===== src/rtl/logic_unit_pkg.sv =====
// Shared opcode encoding and width constants for the logic_unit_pipe slice.
package logic_unit_pkg;

   localparam int OP_W = 3;

   typedef enum logic [OP_W-1:0] {
      LOP_AND     = 3'd0,
      LOP_OR      = 3'd1,
      LOP_XOR     = 3'd2,
      LOP_ANDN    = 3'd3,
      LOP_ORN     = 3'd4,
      LOP_XNOR    = 3'd5,
      LOP_PASS_A  = 3'd6,
      LOP_ILLEGAL = 3'd7
   } lop_e;

endpackage


===== src/rtl/lop_bit.sv =====
// Single-bit logic evaluator; the undefined opcode yields 0.
module lop_bit
   import logic_unit_pkg::*;
(
   input  logic [OP_W-1:0] op,
   input  logic            a,
   input  logic            b,
   output logic            r
);

   always_comb begin
      r = 1'b0;
      case (lop_e'(op))
         LOP_AND:    r = a & b;
         LOP_OR:     r = a | b;
         LOP_XOR:    r = a ^ b;
         LOP_ANDN:   r = a & ~b;
         LOP_ORN:    r = a | ~b;
         LOP_XNOR:   r = ~(a ^ b);
         LOP_PASS_A: r = a;
         default:    r = 1'b0;
      endcase
   end

endmodule


===== src/rtl/logic_unit_pipe.sv =====
// Two-stage valid/ready bitwise logic unit with synchronous flush.
// Optional zero flag output enabled by defining LOGIC_UNIT_ZFLAG_EN.
module logic_unit_pipe
   import logic_unit_pkg::*;
#(
   parameter int WIDTH = 64,
   parameter int OP_W  = logic_unit_pkg::OP_W
) (
   input  logic             clk,
   input  logic             rst_n,
   input  logic             flush,
   input  logic             in_valid,
   output logic             in_ready,
   input  logic [OP_W-1:0]  in_op,
   input  logic [WIDTH-1:0] in_a,
   input  logic [WIDTH-1:0] in_b,
   output logic             out_valid,
   input  logic             out_ready,
   output logic [WIDTH-1:0] out_result,
   output logic             out_illegal
`ifdef LOGIC_UNIT_ZFLAG_EN
   ,
   output logic             out_zero
`endif
);

   logic             s1_valid;
   logic [OP_W-1:0]  s1_op;
   logic [WIDTH-1:0] s1_a;
   logic [WIDTH-1:0] s1_b;
   logic             s2_valid;
   logic [WIDTH-1:0] s2_next;
   logic             s1_adv;
   logic             s2_adv;

   assign s2_adv    = !s2_valid || out_ready;
   assign s1_adv    = !s1_valid || s2_adv;
   assign in_ready  = s1_adv;
   assign out_valid = s2_valid;

   always_ff @(posedge clk or negedge rst_n) begin
      if (!rst_n) begin
         s1_valid <= 1'b0;
         s2_valid <= 1'b0;
      end else if (flush) begin
         s1_valid <= 1'b0;
         s2_valid <= 1'b0;
      end else begin
         if (s1_adv) s1_valid <= in_valid;
         if (s2_adv) s2_valid <= s1_valid;
      end
   end

   // Operand registers carry no reset; only the valid bits qualify them.
   always_ff @(posedge clk) begin
      if (s1_adv && in_valid) begin
         s1_op <= in_op;
         s1_a  <= in_a;
         s1_b  <= in_b;
      end
   end

   for (genvar i = 0; i < WIDTH; i++) begin : g_bit
      lop_bit u_bit (
         .op (s1_op),
         .a  (s1_a[i]),
         .b  (s1_b[i]),
         .r  (s2_next[i])
      );
   end

   always_ff @(posedge clk or negedge rst_n) begin
      if (!rst_n) begin
         out_result  <= '0;
         out_illegal <= 1'b0;
      end else if (s2_adv && s1_valid) begin
         out_result  <= s2_next;
         out_illegal <= (s1_op == LOP_ILLEGAL);
      end
   end

`ifdef LOGIC_UNIT_ZFLAG_EN
   always_ff @(posedge clk or negedge rst_n) begin
      if (!rst_n)                    out_zero <= 1'b0;
      else if (s2_adv && s1_valid)   out_zero <= ~|s2_next;
   end
`endif

endmodule


===== config.mk =====
export PLATFORM = asap7
export DESIGN_NAME = logic_unit_pipe
export DESIGN_NICKNAME = d
export VERILOG_FILES = /design/src/rtl/logic_unit_pkg.sv /design/src/rtl/lop_bit.sv /design/src/rtl/logic_unit_pipe.sv
export SDC_FILE = /design/constraint.sdc
export NUM_CORES = 1
export LEC_CHECK = 0
export BUFFER_PORTS_ARGS = -buffer_cell BUFx2_ASAP7_75t_R
export CAP_MARGIN = 20
export CORE_MARGIN = 1
export CORE_UTILIZATION = 48
export CORNER = TC
export DETAILED_ROUTE_END_ITERATION = 8
export GPL_TIMING_DRIVEN = 0
export PLACE_DENSITY = 0.74
export SETUP_SLACK_MARGIN = 15.0
export SLEW_MARGIN = 15
export SYNTH_ARGS = -nofsm -noshare
export SYNTH_HDL_FRONTEND = slang
export SYNTH_SLANG_ARGS = --single-unit

===== constraint.sdc =====
# times in ps, capacitances in fF
create_clock -name clk -period 341 [get_ports clk]
set_input_delay 68.2 -clock clk [delete_from_list [all_inputs] [get_ports clk]]
set_output_delay 68.2 -clock clk [all_outputs]
set_load 10 [all_outputs]

**After elaboration in Yosys (flattened, before gate mapping)**

Cells that the tools add are included.

- Eq/ne operators: 7
- Mux-type cells: 68
- Bitwise logic cells: 448
- Reduce and logical (&&, ||, !) cells: 9

Operator list:

| operator | count |
|---|---|
| case mux 1 bit (7 select lines) | 64 |
| AND 1 bit | 128 |
| inverter 1 bit | 128 |
| bitwise OR 1 bit | 128 |
| bitwise XOR 1 bit | 64 |
| == test 3 bit (second input constant) | 4 |
| == test 3 x 2 -> 1 bit (second input constant) | 2 |
| 2-to-1 mux 1 bit | 4 |
| nonzero test 2 bit | 2 |
| == test 3 x 1 -> 1 bit (second input constant) | 1 |
| logical NOT 3 bit | 1 |
| logical AND 1 bit | 2 |
| logical NOT 1 bit | 2 |
| logical OR 1 bit | 2 |

- Bits in registers: 198
- Input port bits: 136
- Output and inout bits: 67
- Logic and storage cells: 539

**Longest topological paths before layout**

Gate-level depths: netlist of run 1.

- Depth in word-level cells: 5
- Depth in mapped cells: 8
- Depth with buffers taken out: 5

**Modules after synthesis**

Synthesis of run 1 repeated with hierarchy kept, for this count alone.

- Cells, all modules: 1680
- Area total of the unflattened synthesis: 188.315 um^2

By module, submodules not included:

| module | times used | cells an instance | area each (um^2) | seq. area each (um^2) |
|---|---|---|---|---|
| logic_unit_pipe | 1 | 848 | 113.666 | 63.598 |
| lop_bit | 64 | 13 | 1.166 | 0.000 |

**Worst setup path after synthesis of run 1**

No wires, ideal clock.

- Path type: register -> register
- Start point: reg s1_valid
- End point: reg s1_a[28]
- Library setup time: 17.2 ps
- Arrival: 243.2 ps
- Data required time: 323.8 ps
- Slack: 80.6 ps
- Cell stages (with the launch flop): 9
- Buffers on the path: 4
- Period minus slack after synthesis: 260.4 ps
- Cells stage by stage: DFFASRHQNx1 OR3x1 BUFx6f AND2x4 BUFx6f BUFx12f BUFx12f NOR2x1 AO21x2

- Cells in the longest elaborated chain, start to end: 3

RTL lines:

| what | RTL line | RTL |
|---|---|---|
| from (decl) | logic_unit_pipe.sv:27 | `logic s1_valid;` |
| from (signal assigned) | logic_unit_pipe.sv:49 | `if (s1_adv) s1_valid <= in_valid;` |
| logical NOT 1 bit | logic_unit_pipe.sv:37 | `assign s1_adv = !s1_valid \|\| s2_adv;` |
| logical OR 1 bit | logic_unit_pipe.sv:37 |  |
| via in_ready | logic_unit_pipe.sv:13 | `output logic in_ready,` |
| logical AND 1 bit | logic_unit_pipe.sv:56 | `if (s1_adv && in_valid) begin` |
| to (signal assigned) | logic_unit_pipe.sv:58 | `s1_a <= in_a;` |
| to (decl) | logic_unit_pipe.sv:29 | `logic [WIDTH-1:0] s1_a;` |

The timed path passes the listed nets, and every way through them passes these cells.
A chain may end at the register's enable or synchronous reset.

**Worst setup path in the final report of run 1**

- Start point: reg s2_valid (netlist: out_valid)
- End point: out in_ready

- Cells in the longest elaborated chain, start to end: 3

RTL lines:

| what | RTL line | RTL |
|---|---|---|
| from (decl) | logic_unit_pipe.sv:31 | `logic s2_valid;` |
| from (signal assigned) | logic_unit_pipe.sv:50 | `if (s2_adv) s2_valid <= s1_valid;` |
| logical NOT 1 bit | logic_unit_pipe.sv:36 | `assign s2_adv = !s2_valid \|\| out_ready;` |
| logical OR 1 bit | logic_unit_pipe.sv:36 |  |
| logical OR 1 bit | logic_unit_pipe.sv:37 |  |
| to (decl) | logic_unit_pipe.sv:13 |  |

Every way passes these cells.

==> run metrics, run 1 <==
Routed WL between 4000 and 5000 µm; share of layout cells above drive strength 1 roughly 46%; Die H around 21 µm; register area share after synthesis a little over a third; FF/Latch Area about 64 µm²; Die ar. 452.2 µm²; TritonCTS buffer count 17; adder-cell share of the synthesized area 0%; endpoint type of the worst setup path output pin; Placement Cell Area around 200 µm²; Final GP Congestion between 0.5 and 0.6; Port Buffer Count slightly above 200; Clock Tree Root BUFx4; Synth area leaders DFFHQNx1 (21%), DFFASRHQNx1 (14%), OA211x2 (8.1%), AO21x1 (7.2%), NOR2x1 (6.5%); DP Wirelength approximately 3200 µm; design area approximately 220 µm²; core area 368.5 µm²; synthesized flop and latch total 198; asr flop ratio synth 33.84%; status completed; complex-gate fraction of the synthesized area about 28%; io pins ~200; Multi-input gate area 94.90 µm²; fmax approximately 3200 MHz; CTS H-tree depth 4; TritonCTS clock tree built; skew final between 6 and 7 ps; Layout Utilization about three fifths; Synth top area share 21.44%; worst hold path type input port to async pin; final hold vios 0; Slew @ Worst Pin between 80 and 90 ps; max-cap viol count 0; Horiz. Die Dim approximately 21 µm; Netlist cell types 31; Avg Inst Size Synth between 0.1 and 0.15 µm²; largest family of logic cells by synthesized area compound AO/OA/AOI/OAI gates; predominant post-synthesis flop cell DFFHQNx1; crit path max fanout 3; Syn Inst Count between 1,000 and 1,500; Finish-stage setup viols 0; Routed Antenna Nets 0; Fillers around 2,000; clock tree buffer depth 2; initial core utilization 48.34%; Post-Syn Area between 150 and 200 µm²; PnR Total Power 2.464 mW; critical setup path kind register to output pin; xor and xnor fraction of the mapped netlist area roughly 5.4%; GRT Resource Usage Total a little under an eighth; clock latency on the worst-skew pair about 89 ps; min Tclk post-route 314.6 ps; Cell Pwr Density about 11,000 nW/µm²; Setup Total Neg Slack 0 ps; Slew Limit Fails 0; LEAKAGE about 170 nW; drt drc 0; Avg WL per Cell between 2 and 2.5 µm; RSZ-0062 raised after global routing false; clk slew on worst S/H paths about 19 ps; first-pass GRT wire length between 6000 and 7000 µm; fin nets ~2,000; Iter 0 DRT Violations roughly 370; routed via count approximately 15,000; row count 71; via/cell ratio roughly 7.3; Final period util 92.26%; total grt overflow 0; VDD IR max around 4.1 mV; largest net degree at the start of global routing 31; # diodes 0; Slew headroom between 70 and 80%; post-synthesis simple-gate area fraction around a fifth; vias in the first global route about 13,000; Worst EP required about 270 ps; Sink Count approximately 200; TritonRoute pass-1 iters 4; YS warnings 1; Arr. time, crit path around 250 ps; area grow syn2layout 21.62%; crit start category register; largest area contributor in the synthesized netlist DFFHQNx1
## logic make-up after synthesis
group,count (synthesis)
DFF,198
xor gates and xnor gates,60
and+or+nand+nor,391
AOI/OAI and AO/OA,462
other,1
buffers and inverters,303
## final timing paths
path / startpoint / to / slack, ps / depth (start not counted)
max: out_valid / in_ready / 26 / 3
min: rst_n / out_result[55] / 11 / 3
max reg2reg: s1_op[2] / out_result[36] / 55 / 7
min reg2reg: out_result[27] / out_result[27] / 56 / 1
max in group asynchronous: rst_n / out_result[40] / 285 / 3
min in group clk: out_ready / out_valid / 15 / 3
## sequential cells by signal, indices dropped and copies added (netlist names)
signal / flops
out_result: 64
s1_a: 64
s1_b: 64
s1_op: 3
out_illegal: 1
out_valid: 1
s1_valid: 1
## per-stage QoR
step           std cells  hold WS [ps]  worst slack (ps)
3_3_place_gp        1825         56.70             52.77
2_1_floorplan       1481         47.04             80.58
4_1_cts             1968       0.01758             19.40
5_1_grt             1996         5.009             16.46
3_5_place_dp        1827         56.56             52.30
6_report            1996         10.53             26.41
## cell usage after synthesis (9+ instances only)
cell type    instances
BUFx3               24
OA21x2              69
BUFx2               54
DFFHQNx1           131
AND3x1               9
OR4x1               56
AO21x1             146
BUFx6f              15
INVx1              198
AOI22x1             64
NOR2x1             133
OR3x1              122
OR2x2               56
XNOR2x2             55
OA211x2            124
AO21x2              49
BUFx12f              9
DFFASRHQNx1         67
## layout by cell type, fill, tap and decap left out, drive strengths merged
master / count
OA21: 69
OR3: 122
XNOR2: 55
AOI211: 4
DFFASRHQN: 67
AOI21: 1
NOR2: 133
XOR2: 5
OR2: 56
AO21: 195
INV: 206
OA211: 124
OAI21: 5
NAND2: 8
OR4: 56
AOI22: 64
AND2: 6
AND3: 9
AND4: 1
DFFHQN: 131
BUF: 470
TIEHI: 67
## report_power, final
group | switching, mW | internal (mW) | leakage, nW
clock | 0.263 | 0.349 | 9.01
sequential | 0.130 | 0.789 | 42.5
combinational | 0.509 | 0.423 | 119
## critical path: stages, from the launching register on
cell	delay, ps
DFFASRHQNx1	71
OR3x1	37
BUFx6f	20
BUFx3	28
## per-layer routing
metal | wire [µm] | GRT usage (%) | up-vias
M7 | 0 | 0 | -
M6 | 0 | 0 | 0
M5 | 138 | 3.056 | 0
M4 | 438 | 2.361 | 150
M3 | 2257 | 24.93 | 907
M2 | 1712 | 27.15 | 7869
M1 | - | - | 5636
## what timing repair did
action / 4_1_cts / 5_1_grt
endpoints found under the hold margin: 119 / 27
setup buffers: 0 / 1
endpoints found under the setup margin: 1 / 1
hold buffers: 109 / 27
resized for setup: 1 / 0
## cell type report
| class | instances | share of cell area (%) |
|---|---|---|
| tap | 142 | 1.911 |
| clock inverter | 6 | 0.2490 |
| buffer | 103 | 4.939 |
| sequential | 198 | 29.35 |
| inverter | 200 | 4.105 |
| timing repair buffer | 341 | 11.72 |
| clock buffer | 26 | 2.564 |
| multi-input combinational | 913 | 43.80 |
| tie | 67 | 1.353 |
(Power assumes the default switching activity.)
==> run 2: changes to the inputs <==
==> constraint.sdc (replaced) <==
# times in ps, capacitances in fF
create_clock -name clk -period 341 [get_ports clk]
set_input_delay 68.2 -clock clk [delete_from_list [all_inputs] [get_ports clk]]
set_output_delay 68.2 -clock clk [all_outputs]
set_load 5 [all_outputs]
==> run 2 against run 1 <==
- register-to-register slack barely moved
- sequential share of layout area about the same
- critical path depth unchanged
- clock-buffer cell count did not move
- first-iteration DRC count unchanged
- non-clock buffer count stayed put
- maximum frequency increased by 0.73%
- sequential power barely moved
- global-route usage did not move
- critical path type unchanged
- largest cell class unchanged
==> run metrics, run 2 (synthesized netlist as in run 1, its figures left out) <==
RSZ-0062 raised after global routing false; Setup Total Neg Slack 0 ps; largest net degree at the start of global routing 31; Die ar. roughly 450 µm²; row count 71; P_sw about 800 µW; Critical path origin out_valid; min Tclk post-route about 310 ps; Slew @ Worst Pin between 80 and 90 ps; DP Wirelength 3227 µm; Routed Antenna Nets 0; drt drc 0; fmax 3202 MHz; Critical-path top delay cell DFFASRHQNx1; share of layout cells above drive strength 1 45.58%; internal power 1.560 mW; via/cell ratio 7.296; Final period util about nine tenths; clock tree buffer depth 2; TritonCTS clock tree built; crit path max fanout 3; # diodes 0; reg-to-reg setup timing slack 55 ps; clk slew on worst S/H paths about 19 ps; CTS H-tree depth 4; Horiz. Die Dim 21.26 µm; GRT Resource Usage Total roughly an eighth; Clock Power Share roughly a quarter; vias in the first global route about 13,000; Min Hold Slack between 10 and 15 ps; Arr. time, crit path between 200 and 250 ps; crit start category register; clock latency on the worst-skew pair between 80 and 90 ps; commonest non-fill, non-tap cells in the layout BUFx2 (393), INVx1 (198), AO21x1 (146), NOR2x1 (133), DFFHQNx1 (131); crit path capture in_ready; status completed; PostCTS Resize Cnt 0; first-pass GRT wire length between 6000 and 7000 µm; Final GP Congestion about 0.56; Cell Pwr Density 10,880 nW/µm²; final hold vios 0; worst r2r src s1_op[2]; Clock Tree Root BUFx4; initial core utilization about half; Slew Limit Fails 0; CP cell instances OR3x1 > BUFx6f > BUFx2; Finish-stage setup viols 0; Iter 0 DRT Violations 374; most common cell after layout, fill and taps aside BUFx2; io pins between 200 and 250; endpoint type of the worst setup path output pin; Die H about 21 µm; max-cap viol count 0; worst hold path type input port to async pin; Slew headroom 74.85%; Comb pwr share about a third; TritonCTS buffer count 17; Port Buffer Count 202; Sink Count 198; LEAKAGE 170.8 nW; fin nets 1,977; routed via count between 10,000 and 15,000; skew final ~6.6 ps; share of power burned in registers approximately two fifths; TritonRoute pass-1 iters 4; top flop regs out_result x64, s1_a x64, s1_b x64; Avg WL per Cell ~2.3 µm; Routed WL about 4500 µm; core area between 300 and 400 µm²; critical setup path kind register to output pin; area grow syn2layout 21.62%; Worst R2R End out_result[36]; sw frac about a third; Worst EP required around 270 ps; CP max stage delay just over 70 ps; VDD IR max approximately 4.1 mV; Worst Reg-to-Reg Cells 7; total grt overflow 0
[run 2: cell types whose count changed in the layout (fill, tap and decap cells not counted)]
| cell | before | now |
|---|---|---|
| BUFx3 | 27 | 26 |
| BUFx2 | 392 | 393 |
[run 2: layer usage]
metal | part of all wire [%] | wire, µm | global-route usage, % | vias up
M1 | - | - | - | 5636
M6 | 0 | 0 | 0 | 0
M2 | 38 | 1712 | 27.15 | 7869
M5 | 3.0 | 138 | 3.056 | 0
M7 | 0 | 0 | 0 | -
M3 | 50 | 2257 | 24.93 | 907
M4 | 9.6 | 438 | 2.361 | 150
[run 2: worst min path at each step]
stage                           start        endpoint  slack [ps]  cells after the start
after floorplan                 rst_n     out_illegal          47                      0
after global routing            rst_n  out_result[55]           5                      3
after CTS                    in_a[21]        s1_a[21]        0.02                      2
final                           rst_n  out_result[55]          11                      3
after global placement    out_illegal     out_illegal          57                      1
after detailed placement  out_illegal     out_illegal          57                      1
[run 2: timing repair]
item / CTS / global route
hold buffers: 109 / 27
setup endpoints to repair: 0 / 1
setup buffers: 0 / 1
hold endpoints to repair: 119 / 27
[run 2: critical path: cells and delay by family, from the launching register on]
family / cells / cell delay [ps]
flops: 1 / 71
buf+inv: 2 / 46
simple gates: 1 / 37
[run 2: cell type report]
cell class | count | area, µm²
Clock buffer | 26 | 5.555
Timing Repair Buffer | 341 | 25.38
Tap cell | 142 | 4.141
Multi-Input combinational cell | 913 | 94.90
Fill cell | 1997 | 151.9
Sequential cell | 198 | 63.60
Tie cell | 67 | 2.931
Clock inverter | 6 | 0.5395
Buffer | 103 | 10.70
Inverter | 200 | 8.894
[run 2: metrics by stage]
stage,total power [mW],std cells,worst slack (ps),utilization (%),area [µm²]
final,2.356,1996,28.68,58.79,216.6
after global routing,2.421,1996,18.67,58.79,216.6
after CTS,2.357,1968,21.61,58.23,214.6
after detailed placement,1.736,1827,52.30,54.42,200.5
after global placement,1.724,1825,52.77,54.24,199.9
after floorplan,1.556,1481,85.87,-,181.0
[run 2: power groups by stage]
stage               Sequential, mW  Combinational (mW)  Clock [mW]
floorplan                    0.916               0.640           0
detailed placement           0.938               0.798           0
finish                       0.919               0.825       0.612
global placement             0.936               0.788           0
CTS                          0.919               0.821       0.617
global route                 0.927               0.859       0.635
==> run 3: changes to the inputs <==
==> constraint.sdc (replaced) <==
# times in ps, capacitances in fF
create_clock -name clk -period 341 [get_ports clk]
set_input_delay 34.1 -clock clk [delete_from_list [all_inputs] [get_ports clk]]
set_output_delay 34.1 -clock clk [all_outputs]
set_load 5 [all_outputs]
==> run 3 against run 2 <==
- wire length up 7.6%
- clock power hardly changed
- worst hold slack worse by 5.1 ps
- combinational power up 9.1%
- sequential power about the same
- register-to-register slack lost 24 ps
- flip-flop and latch count unchanged
- final cell count is 13% higher
- critical path type is now register to register
- critical endpoint is now s1_a[19]
==> run metrics, run 3 (synthesized netlist as in run 1, its figures left out) <==
status completed; M4 WL about 480 µm; setup bufs post-CTS 0; DP Wirelength about 3200 µm; Routed WL slightly below 5000 µm; clk slew on worst S/H paths 19 ps; total grt overflow 0; Routed Antenna Nets 0; hold_buf cts roughly 370; VDD IR max around 4.2 mV; via/cell ratio 7.034; RSZ-0062 raised after global routing false; Port Buffer Count approximately 200; core area between 300 and 400 µm²; fin nets roughly 2,200; CTS H-tree depth 4; fmax 3234 MHz; WL M2 between 1500 and 2000 µm; clock latency on the worst-skew pair between 80 and 90 ps; FF/Latch Area approximately 64 µm²; row count just over 70; TritonCTS clock tree built; GRT Resource Usage Total around an eighth; PostCTS Resize Cnt 0; routed via count approximately 16,000; Layout Utilization around 64%; crit start category register; Worst EP required approximately 420 ps; largest net degree at the start of global routing 31; Sink Count approximately 200; initial core utilization about half; Final period util 90.68%; # diodes 0; Slew headroom 71.80%; share of layout cells above drive strength 1 between 50% and 60%; top flop regs out_result x64, s1_a x64, s1_b x64; max-cap viol count 0; io pins a little over 200; Finish-stage setup viols 0; critical setup path kind register to register; Iter 0 DRT Violations roughly 370; TritonRoute pass-1 iters 4; Hold Crit Depth 4; worst hold path type input port to register; final hold vios 0; skew final slightly below 6 ps; commonest non-fill, non-tap cells in the layout BUFx2 (659), INVx1 (198), AO21x1 (146), NOR2x1 (133), DFFHQNx1 (131); Die ar. about 450 µm²; WL M3 about 2500 µm; Fillers between 1,500 and 2,000; Slew Limit Fails 0; drt drc 0; Top Metal Used M5; most common cell after layout, fill and taps aside BUFx2; LEAKAGE around 190 nW; Setup Total Neg Slack 0 ps; min Tclk post-route roughly 310 ps; Final GP Congestion 0.5645; Avg WL per Cell ~2.2 µm; Clock Tree Root BUFx4; CP max stage delay around 76 ps; clock tree buffer depth 2; Worst Reg-to-Reg Cells 9; Critical-path top delay cell DFFASRHQNx1; Horiz. Die Dim between 20 and 25 µm; endpoint type of the worst setup path register; Cell Pwr Density roughly 10,000 nW/µm²; Slew @ Worst Pin between 90 and 100 ps; TritonCTS buffer count 17; Arr. time, crit path about 380 ps; Multi-input gate area about 95 µm²; vias in the first global route between 10,000 and 15,000; crit path max fanout 10; area grow syn2layout 32.45%; CP cell instances OR3x1 > BUFx6f > AND2x4 > BUFx6f > BUFx12f > BUFx12f > NOR2x1 > AO21x2 > BUFx2; Die H about 21 µm; first-pass GRT wire length roughly 7300 µm
run 3: cell count changes in the layout (fill, tap and decap cells not counted), sizes merged:
cell  previous run  this run
BUF            470       735
run 3: metal layers:
metal,global-route usage (%),vias to the layer above
M1,-,6166
M2,27.79,8556
M3,27.90,1025
M4,2.395,157
M5,2.949,0
M6,0,0
M7,0,-
run 3: final timing paths:
kind | from | to | slack [ps]
max in group asynchronous | rst_n | out_result[9] | 245
max | s1_valid | s1_a[19] | 32
min in group asynchronous | rst_n | out_result[52] | 13
min reg2reg | out_result[27] | out_result[27] | 56
max reg2reg | s1_valid | s1_a[19] | 32
min | in_a[31] | s1_a[31] | 5
run 3: final cells by class:
cell class | count | share of cell area (%)
clock inverter | 6 | 0.2286
buffer | 103 | 4.536
timing repair buffer | 606 | 18.94
multi-input combinational | 913 | 40.22
sequential | 198 | 26.95
inverter | 200 | 3.769
clock buffer | 26 | 2.354
tie | 67 | 1.242
tap | 142 | 1.755
run 3: through the flow:
stage	cells	total power, mW	cell area, µm²	hold slack (ps)	setup slack, ps
final	2261	2.432	235.9	5.419	31.78
after global routing	2261	2.497	235.9	0.1715	27.04
after CTS	2232	2.424	233.8	-31.87	45.87
after detailed placement	1827	1.736	200.5	39.89	60.29
after global placement	1825	1.724	199.9	47.65	62.06
after floorplan	1481	1.556	181.0	12.94	85.87
run 3: worst max-delay path: cells and delay by family (launching register included):
family | cells | cell delay (ps)
flops | 1 | 76
compound gates | 1 | 19
simple gates | 3 | 71
buf+inv | 5 | 115
run 3: where the power goes:
group	internal (mW)	switching, mW
Sequential	0.789	0.131
Clock	0.349	0.264
Combinational	0.475	0.424
Total	1.61	0.819
